### config.mk
export PLATFORM = asap7
export DESIGN_NAME = pulse_monitor
export DESIGN_NICKNAME = d
export VERILOG_FILES = /design/src/rtl/pulse_monitor.sv
export SDC_FILE = /design/constraint.sdc
export NUM_CORES = 1
export LEC_CHECK = 0
export BUFFER_PORTS_ARGS = -buffer_cell BUFx2_ASAP7_75t_R
export CAP_MARGIN = 20
export CORE_ASPECT_RATIO = 1.5
export CORE_MARGIN = 2
export CORE_UTILIZATION = 58
export CORNER = TC
export DETAILED_ROUTE_END_ITERATION = 12
export PLACE_DENSITY_LB_ADDON = 0.25
export REMOVE_ABC_BUFFERS = 1
export SLEW_MARGIN = 40
export SYNTH_ARGS = -nofsm -noshare
export SYNTH_HDL_FRONTEND = slang
export SYNTH_SLANG_ARGS = --single-unit
### constraint.sdc
# times in ps, capacitances in fF
create_clock -name clk -period 460 [get_ports clk]
set_input_delay 92 -clock clk [delete_from_list [all_inputs] [get_ports clk]]
set_output_delay 92 -clock clk [all_outputs]
set_load 0.5 [all_outputs]
### src/rtl/pulse_monitor.sv
// pulse_monitor
// Measures the edge-to-edge interval of a periodic pulse against a nominal
// period and flags early, late or missing pulses. Tracks lock after a run of
// in-tolerance intervals.
//
// Ports:
//   clk          single clock, rising edge
//   rst          synchronous active-high reset
//   en           monitor enable; low forces IDLE
//   pulse_in     periodic pulse, synchronous to clk
//   clr_err      strobe clearing err_sticky and miss_cnt
//   period       last measured interval in cycles
//   period_valid one-cycle strobe, period updated
//   early_err    one-cycle strobe, interval below MIN_P
//   late_err     one-cycle strobe, interval above MAX_P or pulse missing
//   err_sticky   latched error flag
//   locked       LOCK_COUNT consecutive good intervals, no error since
//   miss_cnt     saturating count of late_err events
//
// state   | meaning
// IDLE    | monitor disabled
// ACQUIRE | enabled, waiting for the first edge to start timing
// TRACK   | timing intervals between edges
module pulse_monitor #(
  parameter int CLKFREQ_HZ = 24000000,
  parameter int TOL_CYCLES = 1000,
  parameter int LOCK_COUNT = 2,
  localparam int MIN_P = CLKFREQ_HZ - TOL_CYCLES,
  localparam int MAX_P = CLKFREQ_HZ + TOL_CYCLES,
  localparam int CNTR_WIDTH = $clog2(MAX_P + 2)
) (
  input  logic                  clk,
  input  logic                  rst,
  input  logic                  en,
  input  logic                  pulse_in,
  input  logic                  clr_err,
  output logic [CNTR_WIDTH-1:0] period,
  output logic                  period_valid,
  output logic                  early_err,
  output logic                  late_err,
  output logic                  err_sticky,
  output logic                  locked,
  output logic [7:0]            miss_cnt
);

  localparam int GW = (LOCK_COUNT < 1) ? 1 : $clog2(LOCK_COUNT + 1);
  localparam logic [CNTR_WIDTH-1:0] MIN_V = CNTR_WIDTH'(MIN_P);
  localparam logic [CNTR_WIDTH-1:0] MAX_V = CNTR_WIDTH'(MAX_P);
  localparam logic [GW-1:0] GOOD_MAX = GW'(LOCK_COUNT);

  typedef enum logic [1:0] {IDLE, ACQUIRE, TRACK} state_t;

  state_t                state;
  state_t                state_next;
  logic                  pulse_in_d;
  logic [CNTR_WIDTH-1:0] cntr;
  logic [GW-1:0]         good_run;

  logic                  pulse_edge;
  logic                  in_track;
  logic [CNTR_WIDTH-1:0] interval;
  logic                  late_hit;
  logic                  early_hit;
  logic                  good_hit;

  always_comb begin
    state_next = state;
    if (!en) begin
      state_next = IDLE;
    end else begin
      case (state)
        IDLE:    state_next = ACQUIRE;
        ACQUIRE: if (pulse_edge) state_next = TRACK;
        TRACK:   state_next = TRACK;
        default: state_next = IDLE;
      endcase
    end
  end

  always_ff @(posedge clk) begin
    if (rst) state <= IDLE;
    else     state <= state_next;
  end

  // A timeout takes priority over an early classification, so an edge that
  // lands exactly on the timeout reports a single late error.
  always_comb begin
    pulse_edge = pulse_in & ~pulse_in_d;
    in_track   = en && (state == TRACK);
    interval   = cntr + 1'b1;
    late_hit   = in_track && (cntr == MAX_V);
    early_hit  = in_track && pulse_edge && !late_hit && (interval < MIN_V);
    good_hit   = in_track && pulse_edge && !late_hit && !early_hit;
  end

  always_ff @(posedge clk) begin
    if (rst) begin
      pulse_in_d   <= 1'b0;
      cntr         <= '0;
      good_run     <= '0;
      period       <= '0;
      period_valid <= 1'b0;
      early_err    <= 1'b0;
      late_err     <= 1'b0;
      err_sticky   <= 1'b0;
      locked       <= 1'b0;
      miss_cnt     <= '0;
    end else begin
      pulse_in_d   <= pulse_in;
      period_valid <= 1'b0;
      early_err    <= early_hit;
      late_err     <= late_hit;

      if (in_track) begin
        if (pulse_edge || late_hit) cntr <= '0;
        else                        cntr <= cntr + 1'b1;
        if (pulse_edge) begin
          period       <= interval;
          period_valid <= 1'b1;
        end
      end else begin
        cntr <= '0;
      end

      if (!in_track || late_hit || early_hit) begin
        good_run <= '0;
        locked   <= 1'b0;
      end else if (good_hit) begin
        if (good_run != GOOD_MAX) good_run <= good_run + 1'b1;
        locked <= (good_run >= GOOD_MAX - GW'(1));
      end

      // A new error wins over a coincident clear.
      if (late_hit || early_hit) err_sticky <= 1'b1;
      else if (clr_err)          err_sticky <= 1'b0;

      if (late_hit) begin
        if (clr_err)                miss_cnt <= 8'd1;
        else if (miss_cnt != 8'hFF) miss_cnt <= miss_cnt + 1'b1;
      end else if (clr_err) begin
        miss_cnt <= '0;
      end
    end
  end

endmodule

## Yosys cells after proc, flatten, opt, wreduce, memory -nomap -nowiden

Cells that the tools add are included.

| word-level totals | value |
|---|---|
| flip-flop bits (word level) | 68 |
| input bits | 5 |

| cells by class | value |
|---|---|
| $add $sub $neg | 3 |
| magnitude comparators | 2 |
| equal/unequal tests | 6 |
| mux-type cells | 9 |
| bitwise operators | 4 |
| reductions and logical operators | 24 |

Operators with widths:

| cell | count |
|---|---|
| 8-bit two-way mux | 4 |
| 25-bit by 1-bit adder with 25-bit output, second input constant | 1 |
| 25-bit equality test, second input constant | 1 |
| 25-bit less-than comparator, second input constant | 1 |
| 8-bit by 1-bit adder with 8-bit output, second input constant | 1 |
| 8-bit != test, second input constant | 1 |
| 1-bit logical AND | 6 |
| 2-bit case mux with 3 select lines | 1 |
| 2-bit AND reduction | 3 |
| 2-bit nonzero test | 3 |
| 2-bit OR reduction | 3 |
| 1-bit logical OR | 4 |
| 2-bit != test, second input constant | 2 |
| 1-bit zero test | 3 |
| 1-bit two-way mux | 3 |
| 1-bit inverter | 3 |
| 3-bit OR reduction | 1 |
| 2-bit by 1-bit adder with 2-bit output, second input constant | 1 |
| 2-bit by 1-bit equality test with 1-bit output, second input constant | 1 |
| 2-bit equality test, second input constant | 1 |
| 2-bit by 1-bit >= comparator with 1-bit output, second input constant | 1 |
| 2-bit zero test | 1 |
| 2-bit two-way mux | 1 |
| 1-bit AND | 1 |

## Depth between registers and ports, before layout

Gate-level depths: netlist of run 1.

| logic depth | value |
|---|---|
| word-level depth | 9 |
| depth in mapped cells | 10 |

## Least setup slack after synthesis of run 1

Ideal clock, no wire load.

| timing path | value |
|---|---|
| path type | register to register |
| start | register cntr[3] |
| end | register good_run[0] |
| library setup time | 20.2 ps |
| data arrival time | 375.6 ps |
| required time | 439.8 ps |
| path slack | 64.3 ps |
| stages on the path, launching flop included | 10 |
| buffers on the path | 1 |
| clock period less this slack | 395.7 ps |
| path through | DFFHQNx1 -> OR5x1 -> OR4x1 -> BUFx6f -> OR4x1 -> NAND2x1 -> AND5x1 -> AND4x1 -> OR4x2 -> AND3x2 |

| between the ends | value |
|---|---|
| cells in the longest elaborated chain, start to end | 8 |
| elaborated cells between the ends (all ways) | 13 |
| those cells by class | 1 x add/sub; 1 x order compare; 1 x eq/ne; 10 x reduce/logical |

RTL lines:

| what | RTL line | text |
|---|---|---|
| start: declaration | 56 | `logic [CNTR_WIDTH-1:0] cntr;` |
| start signal: assignment | 116 | `else cntr <= cntr + 1'b1;` |
| parallel branches: the longest is 8 deep, another holds 25-bit by 1-bit adder with 25-bit output | n/a |  |
| end signal: assignment | 129 | `if (good_run != GOOD_MAX) good_run <= good_run + 1'b1;` |
| end: declaration | 57 | `logic [GW-1:0] good_run;` |

Parallel ways; which one is timed is not known.
A chain may end at the register's enable or synchronous reset.

## Worst setup path in the final report of run 1

| timing path | value |
|---|---|
| start | register cntr[1] |
| end | register err_sticky |

| between the ends | value |
|---|---|
| cells in the longest elaborated chain, start to end | 7 |
| elaborated cells between the ends (all ways) | 10 |
| those cells by class | 1 x add/sub; 1 x order compare; 1 x eq/ne; 1 x mux; 6 x reduce/logical |

RTL lines:

| what | RTL line | text |
|---|---|---|
| parallel branches: the longest is 5 deep, another holds 25-bit by 1-bit adder with 25-bit output | n/a |  |
| 1-bit logical OR * | 134 | `if (late_hit \|\| early_hit) err_sticky <= 1'b1;` |
| 1-bit two-way mux or 2-bit nonzero test (tied branches) | n/a |  |
| end signal: assignment | 105 | `err_sticky <= 1'b0;` |
| end signal: assignment | 134 |  |
| end signal: assignment | 135 | `else if (clr_err) err_sticky <= 1'b0;` |
| end: declaration | 41 | `output logic err_sticky,` |

Mark *: on every way between the ends.

==> results_tabular.tex, run 1 <==
\begin{tabular}{lr}
\hline
Metric & Value \\
\hline
\multicolumn{2}{l}{\textbf{Finish}} \\
\quad Final core utilization & 69.1\% \\
\quad Net count of the finished layout & 407 \\
\quad Number of diodes added for antenna fixing & 0 \\
\quad Number of non-filler instances in the completed layout & 485 \\
\quad Area added between synthesis and finish & 13.8\% \\
\quad Final Cell Area & 52.7 um2 \\
\quad Share of cells above drive strength 1 & 37.6\% \\
\multicolumn{2}{l}{\textbf{STA}} \\
\quad Number of slew-limit violations in the final report & 0 \\
\quad Max Fclk & 2410 MHz \\
\quad Final critical-path required period & 415 ps \\
\quad Relative max-transition margin & 60.6\% \\
\quad Final Hold Vio Count & 0 \\
\quad RSZ-0062 raised after global routing & no \\
\quad Total negative slack for setup checks & 0 ps \\
\quad Final setup vio count & 0 \\
\quad Fin worst setup slack & 45.3 ps \\
\quad Setup Skew & 5.01 ps \\
\quad Post-route clock period utilization & 90.2\% \\
\quad Worst Max-Slew Pin Slew & 126 ps \\
\multicolumn{2}{l}{\textbf{Die}} \\
\quad Starting utilization of the core area & 60.8\% \\
\quad Die Area & 169 um2 \\
\quad Total core area & 76.2 um2 \\
\quad Placement Rows & 39 \\
\quad Number of top-level pins & 43 \\
\quad DIE WIDTH & 11.3 um \\
\quad Height of the chip & 14.9 um \\
\multicolumn{2}{l}{\textbf{Power}} \\
\quad Power share of the clock group & 35.7\% \\
\quad Switching power summed over all nets & 0.0634 mW \\
\quad Sequential fraction of design power & 61.6\% \\
\quad Proportion of total power due to net switching & 22.4\% \\
\quad Largest vdd supply drop & 1.91 mV \\
\quad Leakage & 51.8 nW \\
\quad Comb power frac & 2.6\% \\
\quad Power density cells & 5380 nW/um2 \\
\quad Internal power summed over all cells & 0.220 mW \\
\multicolumn{2}{l}{\textbf{Logic synthesis}} \\
\quad Post-synthesis compound-gate area fraction & 12.0\% \\
\quad Yosys warning count & 1 \\
\quad Cell types with the largest area share after synthesis & DFFHQNx1 43\%, OA211x2 6.8\%, AND3x1 5.9\%, INVx1 5.0\%, OR3x1 4.2\% \\
\quad Total standard cell area after synthesis & 46.3 um2 \\
\quad Mean instance size in the synthesized netlist & 0.130 um2 \\
\quad Flip-flop cell with the highest count after synthesis & DFFHQNx1 \\
\quad Adder and majority gate portion of the synthesized area & 0\% \\
\quad Fraction of the mapped netlist area in simple logic gates & 30.4\% \\
\quad Cell type with the largest total area after synthesis & DFFHQNx1 \\
\quad Fraction of synthesis flops using an asynchronous set or reset pin & 0\% \\
\quad Post-synthesis register bit count & 68 \\
\quad Top cell type's share of synthesized area & 42.8\% \\
\quad Post-synthesis share of cell area spent on xor and xnor gates & 6.93\% \\
\quad Post-synthesis sequential area ratio & 42.8\% \\
\quad Cells after Synth & 355 \\
\quad Unique masters post-synth & 26 \\
\quad Main combinational cell family by area after synthesis & simple AND/OR/NAND/NOR gates \\
\quad Most numerous cell in the Yosys netlist & DFFHQNx1 \\
\quad Top cells by count, synth & 68 x DFFHQNx1, 53 x INVx1, 31 x AND3x1, 27 x OA211x2, 22 x OR3x1 \\
\multicolumn{2}{l}{\textbf{Setup path}} \\
\quad Top fanout value on the critical path & 7 \\
\quad Signal arrival time at the worst endpoint & 465 ps \\
\quad Critical path class & reg2reg \\
\quad CP Capture Type & flip-flop \\
\quad Total buffers and inverters traversed by the critical path & 0 \\
\quad Cell-by-cell listing of the critical path & OR5x1, OR4x1, OR3x1, XOR2x2, OA211x2, AND4x1, OR4x2, AOI21x1 \\
\quad Critical Path Source Type & flip-flop \\
\quad Worst Path Required & 510 ps \\
\quad Source of the critical timing path & cntr[1] \\
\quad Largest incremental delay on the critical path & 74 ps \\
\quad Worst path top cell family by delay & simple AND/OR/NAND/NOR gates \\
\quad Slowest cell on the critical path & DFFHQNx1 \\
\quad Origin of the critical flop-to-flop path & cntr[1] \\
\multicolumn{2}{l}{\textbf{Clock tree}} \\
\quad Clock Tree Root & BUFx2 \\
\quad H-tree level count & 3 \\
\quad TritonCTS clock tree & built \\
\quad Clk sink count & 68 \\
\quad Clk Latency, worst-skew pair & 64 ps \\
\quad Post-CTS Hold Buffers & 0 \\
\quad Num CTS Buffers & 9 \\
\quad Clock transition at path regs & 31 ps \\
\quad Maximum number of buffers from clock root to sink & 2 \\
\quad Resized cells post-CTS & 0 \\
\quad Setup fix buffers added after clock tree synthesis & 0 \\
\multicolumn{2}{l}{\textbf{Job}} \\
\quad Max-cap violation count & 0 \\
\multicolumn{2}{l}{\textbf{Place}} \\
\quad Dpl ws & 50.0 ps \\
\quad Number of placed cells counting well taps & 467 \\
\quad HPWL after detailed placement & 628 um \\
\quad Placed Instance Area & 51.0 um2 \\
\quad Global placement routability congestion & 0.548 \\
\quad Input/output buffers & 42 \\
\multicolumn{2}{l}{\textbf{GRT}} \\
\quad Grt total ovfl & 0 \\
\quad Via count of the first global-routing pass & 2939 \\
\quad Largest net degree at the start of global routing & 33 \\
\quad Total routing resource utilization after global routing & 6.20\% \\
\quad Wire length of the first global-routing pass & 1340 um \\
\multicolumn{2}{l}{\textbf{Drt}} \\
\quad Residual DRC & 0 \\
\quad Overall via count from detail\_route & 3160 \\
\quad Count of routing violations after the opening detailed-route iteration & 64 \\
\quad Mean routed wirelength per cell & 1.70 um \\
\quad Post-DR vias/cell & 6.52 \\
\quad Final wirelength & 823 um \\
\quad TritonRoute pass-1 iters & 3 \\
\quad Antenna-violating nets left & 0 \\
\multicolumn{2}{l}{\textbf{Min path}} \\
\quad Type of the most critical hold path & in2reg \\
\quad Origin of the worst min-delay path & rst \\
\multicolumn{2}{l}{\textbf{Status}} \\
\quad Run status & finished, final reports clean \\
\hline
\end{tabular}
## metrics by stage
stage,hold slack [ps],power (mW)
floorplan,60.9,0.187
global route,33.3,0.291
global placement,62.5,0.190
CTS,37.0,0.284
detailed placement,62.8,0.190
finish,39.3,0.284
## worst paths after layout
kind / slack, ps / end / depth (start not counted)
setup / recovery: 45 / err_sticky / 8
hold / removal: 39 / err_sticky / 2
hold reg to reg: 62 / state[0] / 1
setup reg to reg: 45 / err_sticky / 8
## cell usage in the layout (no fill, tap or decap), types with 2 or more instances in the layout
cell and count:
OR3x1 22, BUFx4f 6, NOR3x1 4, NAND3x1 2, XOR2x2 8, AND4x1 7
OR4x1 18, OR5x1 3, AND3x1 31, AND5x1 3, INVx1 53, XNOR2x2 12
AO21x1 6, NAND2x1 12, NOR2x1 15, AND3x2 3, OR2x2 19, OAI21x1 5
AOI21x1 4, AND2x2 9, BUFx3 8, OA21x2 6, OA211x2 27, DFFHQNx1 68
BUFx2 53
## final cells by class
class / count / area, um2
Fill cell: 419 / 23.5
Inverter: 53 / 2.32
Clock buffer: 16 / 1.39
Timing Repair Buffer: 52 / 4.02
Multi-Input combinational cell: 218 / 22.8
Tap cell: 78 / 2.27
Sequential cell: 68 / 19.8
## flip-flops by register name, summed over array words and instances, names as in the netlist
name,count
period,25
early_err,1
period_valid,1
state,2
miss_cnt,8
late_err,1
err_sticky,1
pulse_in_d,1
locked,1
good_run,2
cntr,25
## cells by family after synthesis
logic type | count (synthesis)
simple gates | 149
xor+xnor | 20
flops | 68
buf+inv | 69
compound gates | 49
## power groups by stage
stage	clock (mW)	combinational, mW	sequential, mW
2_1_floorplan	0	0.00459	0.182
3_3_place_gp	0	0.00746	0.182
3_5_place_dp	0	0.00751	0.182
4_1_cts	0.102	0.00756	0.175
5_1_grt	0.108	0.00795	0.175
6_report	0.101	0.00751	0.175
## per-layer routing
| metal | global-route usage [%] | vias to the layer above | wire length, um |
|---|---|---|---|
| M7 | 0 | - | 0 |
| M6 | 0 | 0 | 0 |
| M5 | 2.90 | 0 | 32 |
| M4 | 2.40 | 37 | 48 |
| M3 | 13.2 | 147 | 440 |
| M2 | 11.5 | 1673 | 301 |
| M1 | - | 1303 | - |
No activity file was read; power rests on OpenSTA's default activity.
==> run 2, diff against run 1 <==
- CORE_UTILIZATION: 58 -> 60
- clock period: 460 -> 490 ps (I/O delays scaled with it)
==> results_tabular.tex, run 2 (same netlist as run 1, synthesis figures left out) <==
\begin{tabular}{lr}
\hline
Metric & Value \\
\hline
\multicolumn{2}{l}{\textbf{Drt}} \\
\quad Residual DRC & 0 \\
\quad Overall via count from detail\_route & 3136 \\
\quad Length of routed wiring on M2 & 305 um \\
\quad TritonRoute pass-1 iters & 2 \\
\quad Antenna-violating nets left & 0 \\
\quad Count of routing violations after the opening detailed-route iteration & 78 \\
\quad Wire length on M4 & 55 um \\
\quad Final wirelength & 840 um \\
\quad Mean routed wirelength per cell & 1.75 um \\
\quad Post-DR vias/cell & 6.53 \\
\quad M3 WL & 453 um \\
\multicolumn{2}{l}{\textbf{Clock tree}} \\
\quad H-tree level count & 3 \\
\quad Clock transition at path regs & 30 ps \\
\quad Clk sink count & 68 \\
\quad Clk Latency, worst-skew pair & 63 ps \\
\quad Setup fix buffers added after clock tree synthesis & 0 \\
\quad Num CTS Buffers & 9 \\
\quad Clock Tree Root & BUFx2 \\
\quad TritonCTS clock tree & built \\
\quad Resized cells post-CTS & 0 \\
\quad Maximum number of buffers from clock root to sink & 2 \\
\quad Post-CTS Hold Buffers & 0 \\
\multicolumn{2}{l}{\textbf{Setup path}} \\
\quad Worst Path Required & 538 ps \\
\quad Critical path class & reg2reg \\
\quad Critical Path Source Type & flip-flop \\
\quad Top fanout value on the critical path & 12 \\
\quad CP Capture Type & flip-flop \\
\quad Signal arrival time at the worst endpoint & 484 ps \\
\multicolumn{2}{l}{\textbf{Die}} \\
\quad Number of top-level pins & 43 \\
\quad DIE WIDTH & 11.2 um \\
\quad Placement Rows & 39 \\
\quad Starting utilization of the core area & 62.1\% \\
\quad Die Area & 165 um2 \\
\quad Total core area & 74.5 um2 \\
\quad Height of the chip & 14.8 um \\
\multicolumn{2}{l}{\textbf{Finish}} \\
\quad Number of diodes added for antenna fixing & 0 \\
\quad Number of non-filler instances in the completed layout & 480 \\
\quad Leading cell type in the layout, fill and taps excluded & DFFHQNx1 \\
\quad Commonest cells after routing, fill and taps aside & 68 x DFFHQNx1, 55 x BUFx2, 53 x INVx1 \\
\quad Net count of the finished layout & 402 \\
\quad Area added between synthesis and finish & 12.3\% \\
\quad Registers with the most flip-flops & cntr x25, period x25, miss\_cnt x8 \\
\quad Share of cells above drive strength 1 & 36.8\% \\
\multicolumn{2}{l}{\textbf{Power}} \\
\quad Power share of the clock group & 34.0\% \\
\quad Final total power & 0.259 mW \\
\quad Switching power summed over all nets & 0.0590 mW \\
\quad Comb power frac & 2.7\% \\
\quad Largest vdd supply drop & 1.26 mV \\
\quad Leakage & 50.4 nW \\
\quad Proportion of total power due to net switching & 22.7\% \\
\quad Power density cells & 4990 nW/um2 \\
\quad Internal power summed over all cells & 0.200 mW \\
\quad Sequential fraction of design power & 63.2\% \\
\multicolumn{2}{l}{\textbf{GRT}} \\
\quad M4 track demand over resource in global routing & 2.26\% \\
\quad Most used routing layer & M3 \\
\quad Total routing resource utilization after global routing & 6.37\% \\
\quad Largest net degree at the start of global routing & 32 \\
\quad M2 GRT Util & 12.1\% \\
\quad Wire length of the first global-routing pass & 1370 um \\
\quad Via count of the first global-routing pass & 3021 \\
\quad Global routing usage on M3 & 14.3\% \\
\quad Grt total ovfl & 0 \\
\multicolumn{2}{l}{\textbf{Place}} \\
\quad Number of placed cells counting well taps & 464 \\
\quad Global placement routability congestion & 0.545 \\
\quad Input/output buffers & 42 \\
\quad HPWL after detailed placement & 646 um \\
\multicolumn{2}{l}{\textbf{STA}} \\
\quad Setup Skew & 6.61 ps \\
\quad Worst Max-Slew Pin Slew & 117 ps \\
\quad Relative max-transition margin & 63.5\% \\
\quad Final critical-path required period & 436 ps \\
\quad Post-route clock period utilization & 88.9\% \\
\quad Final setup vio count & 0 \\
\quad Final Hold Vio Count & 0 \\
\quad Max Fclk & 2300 MHz \\
\quad RSZ-0062 raised after global routing & no \\
\quad Total negative slack for setup checks & 0 ps \\
\quad Hold Slack & 46.4 ps \\
\quad Number of slew-limit violations in the final report & 0 \\
\multicolumn{2}{l}{\textbf{Status}} \\
\quad Run status & finished, final reports clean \\
\multicolumn{2}{l}{\textbf{Job}} \\
\quad Max-cap violation count & 0 \\
\multicolumn{2}{l}{\textbf{Min path}} \\
\quad Type of the most critical hold path & in2reg \\
\hline
\end{tabular}
-- run 2: final timing paths --
kind,to,slack [ps],depth (start not counted),start
worst min-delay path,err_sticky,46,2,rst
worst max-delay path,err_sticky,54,8,cntr[3]
worst max register to register,err_sticky,54,8,cntr[3]
worst min register to register,state[0],63,1,state[0]
-- run 2: area by class of cell --
| type | instances | area, um2 |
|---|---|---|
| repair buffers | 47 | 3.50 |
| multi-input cells | 218 | 22.8 |
| inverters | 53 | 2.32 |
| fillers | 451 | 22.5 |
| well taps | 78 | 2.27 |
| clock buffers | 15 | 1.18 |
| flip-flops and latches | 68 | 19.8 |
| clock inverters | 1 | 0.0729 |
-- run 2: power groups by stage --
| stage | Combinational (mW) | Sequential [mW] | Clock, mW |
|---|---|---|---|
| CTS | 0.00710 | 0.164 | 0.0891 |
| detailed placement | 0.00708 | 0.171 | 0 |
| global route | 0.00747 | 0.164 | 0.0946 |
| floorplan | 0.00431 | 0.171 | 0 |
| global placement | 0.00701 | 0.171 | 0 |
| finish | 0.00708 | 0.164 | 0.0883 |
-- run 2: per-layer routing --
metal | vias up | share of wire (%)
M1 | 1293 | -
M2 | 1687 | 36
M3 | 124 | 54
M4 | 32 | 6.5
M5 | 0 | 3.0
M6 | 0 | 0
M7 | - | 0
-- run 2: through the flow --
stage / area, um2 / util [%] / setup slack [ps]
CTS: 52.0 / 69.8 / 57.7
finish: 52.0 / 69.8 / 54.4
global placement: 50.8 / 68.1 / 64.3
global route: 52.0 / 69.8 / 45.6
detailed placement: 50.8 / 68.1 / 60.2
floorplan: 45.0 / - / 75.9
-- run 2: worst max-delay path, stage by stage, from the launching register on --
cell and delay, ps:
DFFHQNx1 73, OR5x1 61, OR4x1 76, OR3x1 51, XOR2x2 34, OA211x2 37, AND4x1 19, OR4x2 54
AOI21x1 14
==> run 3, diff against run 2 <==
--- a/config.mk
+++ b/config.mk
@@ -9,5 +9,7 @@
 export CAP_MARGIN = 20
+export CELL_PAD_IN_SITES_DETAIL_PLACEMENT = 0
+export CELL_PAD_IN_SITES_GLOBAL_PLACEMENT = 1
 export CORE_ASPECT_RATIO = 1.5
 export CORE_MARGIN = 2
-export CORE_UTILIZATION = 60
+export CORE_UTILIZATION = 50
 export CORNER = TC
--- a/constraint.sdc
+++ b/constraint.sdc
@@ -4,2 +4,2 @@
 set_output_delay 98 -clock clk [all_outputs]
-set_load 0.5 [all_outputs]
+set_load 1 [all_outputs]
==> results_tabular.tex, run 3 (same netlist as run 1, synthesis figures left out) <==
\begin{tabular}{lr}
\hline
Metric & Value \\
\hline
\multicolumn{2}{l}{\textbf{Status}} \\
\quad Run status & finished, final reports clean \\
\multicolumn{2}{l}{\textbf{Die}} \\
\quad Starting utilization of the core area & 51.3\% \\
\quad Die Area & 187 um2 \\
\quad Number of top-level pins & 43 \\
\quad Placement Rows & 43 \\
\quad Height of the chip & 15.8 um \\
\quad Total core area & 90.3 um2 \\
\quad DIE WIDTH & 11.9 um \\
\multicolumn{2}{l}{\textbf{Power}} \\
\quad Largest vdd supply drop & 1.84 mV \\
\quad Switching power summed over all nets & 0.0557 mW \\
\quad Power density cells & 5090 nW/um2 \\
\quad Sequential fraction of design power & 61.9\% \\
\quad Power share of the clock group & 35.4\% \\
\quad Leakage & 50.8 nW \\
\quad Internal power summed over all cells & 0.210 mW \\
\quad Comb power frac & 2.7\% \\
\quad Proportion of total power due to net switching & 20.9\% \\
\multicolumn{2}{l}{\textbf{GRT}} \\
\quad Total routing resource utilization after global routing & 5.74\% \\
\quad Largest net degree at the start of global routing & 32 \\
\quad Via count of the first global-routing pass & 3015 \\
\quad Wire length of the first global-routing pass & 1400 um \\
\quad Grt total ovfl & 0 \\
\multicolumn{2}{l}{\textbf{Setup path}} \\
\quad Slowest cell on the critical path & OR4x1 \\
\quad Critical Path Source Type & flip-flop \\
\quad Top fanout value on the critical path & 12 \\
\quad Source of the critical timing path & cntr[3] \\
\quad Signal arrival time at the worst endpoint & 490 ps \\
\quad Worst path top cell family by delay & simple AND/OR/NAND/NOR gates \\
\quad Destination of the worst register-to-register timing path & locked \\
\quad Critical path class & reg2reg \\
\quad Cell-by-cell listing of the critical path & OR5x1, OR4x1, OR3x1, XOR2x2, OA211x2, AND4x1, OR4x2, AND3x2 \\
\quad Total buffers and inverters traversed by the critical path & 0 \\
\quad CP Capture Type & flip-flop \\
\quad Worst Path Required & 547 ps \\
\quad Number of cells traversed by the worst register-to-register path & 8 \\
\quad Largest incremental delay on the critical path & 76 ps \\
\quad Origin of the critical flop-to-flop path & cntr[3] \\
\quad Slack of the worst reg-to-reg path & 57 ps \\
\multicolumn{2}{l}{\textbf{Clock tree}} \\
\quad H-tree level count & 3 \\
\quad Clock Tree Root & BUFx4 \\
\quad TritonCTS clock tree & built \\
\quad Maximum number of buffers from clock root to sink & 2 \\
\quad Clk sink count & 68 \\
\quad Setup fix buffers added after clock tree synthesis & 0 \\
\quad Resized cells post-CTS & 0 \\
\quad Post-CTS Hold Buffers & 0 \\
\quad Clock transition at path regs & 19 ps \\
\quad Num CTS Buffers & 9 \\
\quad Clk Latency, worst-skew pair & 62 ps \\
\multicolumn{2}{l}{\textbf{Min path}} \\
\quad Worst Hold End & err\_sticky \\
\quad Hold Path Stages & 2 \\
\quad Type of the most critical hold path & in2reg \\
\quad Origin of the worst min-delay path & rst \\
\multicolumn{2}{l}{\textbf{STA}} \\
\quad Relative max-transition margin & 63.0\% \\
\quad Final Hold Vio Count & 0 \\
\quad RSZ-0062 raised after global routing & no \\
\quad Setup Skew & 3.93 ps \\
\quad Post-route clock period utilization & 88.3\% \\
\quad Max Fclk & 2310 MHz \\
\quad Number of slew-limit violations in the final report & 0 \\
\quad Total negative slack for setup checks & 0 ps \\
\quad Final critical-path required period & 433 ps \\
\quad Final setup vio count & 0 \\
\quad Worst Max-Slew Pin Slew & 118 ps \\
\multicolumn{2}{l}{\textbf{Finish}} \\
\quad Net count of the finished layout & 403 \\
\quad Leading cell type in the layout, fill and taps excluded & DFFHQNx1 \\
\quad Registers with the most flip-flops & cntr x25, period x25, miss\_cnt x8 \\
\quad Final Cell Area & 52.3 um2 \\
\quad Share of cells above drive strength 1 & 36.2\% \\
\quad Register area & 19.8 um2 \\
\quad Fill cell instance count of the final layout & 519 \\
\quad Multi-input gate area & 22.8 um2 \\
\quad Area added between synthesis and finish & 12.9\% \\
\quad Commonest cells after routing, fill and taps aside & 68 x DFFHQNx1, 53 x INVx1, 43 x BUFx2 \\
\quad Number of diodes added for antenna fixing & 0 \\
\multicolumn{2}{l}{\textbf{Drt}} \\
\quad Overall via count from detail\_route & 3093 \\
\quad M3 WL & 443 um \\
\quad Highest routed layer & M5 \\
\quad Length of routed wiring on M2 & 329 um \\
\quad Final wirelength & 850 um \\
\quad Antenna-violating nets left & 0 \\
\quad Residual DRC & 0 \\
\quad Wire length on M4 & 51 um \\
\quad Count of routing violations after the opening detailed-route iteration & 80 \\
\quad TritonRoute pass-1 iters & 3 \\
\quad Post-DR vias/cell & 6.39 \\
\quad Mean routed wirelength per cell & 1.76 um \\
\multicolumn{2}{l}{\textbf{Job}} \\
\quad Max-cap violation count & 0 \\
\multicolumn{2}{l}{\textbf{Place}} \\
\quad Input/output buffers & 42 \\
\quad Global placement routability congestion & 0.551 \\
\quad HPWL after detailed placement & 648 um \\
\quad Placed Instance Area & 51.1 um2 \\
\hline
\end{tabular}
## run 3: changes by cell type in the layout (fill, tap and decap cells not counted), sizes merged
cell / change
BUF: -3
INV: -1
## run 3: area by class of cell
cell class / count / share of cell area, %
repair buffers: 48 / 6.86
inverters: 53 / 4.44
flip-flops and latches: 68 / 37.9
multi-input cells: 218 / 43.7
well taps: 86 / 4.80
clock buffers: 11 / 2.29
## run 3: metrics by stage
step | util, % | instances | hold WS [ps] | worst slack (ps) | total power, mW
6_report | 57.9 | 484 | 51.1 | 57.2 | 0.266
5_1_grt | 57.9 | 484 | 47.7 | 48.6 | 0.272
3_5_place_dp | 56.6 | 473 | 62.1 | 57.9 | 0.179
2_1_floorplan | - | 339 | 60.9 | 75.9 | 0.176
3_3_place_gp | 56.6 | 473 | 62.4 | 62.8 | 0.178
4_1_cts | 57.9 | 484 | 49.6 | 58.2 | 0.267
## run 3: layer usage
metal / global-route usage [%] / vias to the layer above
M1: - / 1290
M2: 11.4 / 1654
M3: 12.5 / 110
M4: 1.84 / 39
M5: 2.07 / 0
M6: 0 / 0
M7: 0 / -
## run 3: worst max-delay path by stage
stage	endpoint	slack [ps]	cells after the start
finish	locked	57	8
global route	good_run[0]	49	8
CTS	locked	58	8
detailed placement	err_sticky	58	8
global placement	err_sticky	63	8
floorplan	err_sticky	76	8
## run 3: power groups by stage
stage / clock (mW) / sequential, mW / combinational [mW]
floorplan: 0 / 0.171 / 0.00437
global placement: 0 / 0.171 / 0.00717
detailed placement: 0 / 0.171 / 0.00722
CTS: 0.0950 / 0.165 / 0.00724
global route: 0.100 / 0.165 / 0.00758
finish: 0.0941 / 0.165 / 0.00718
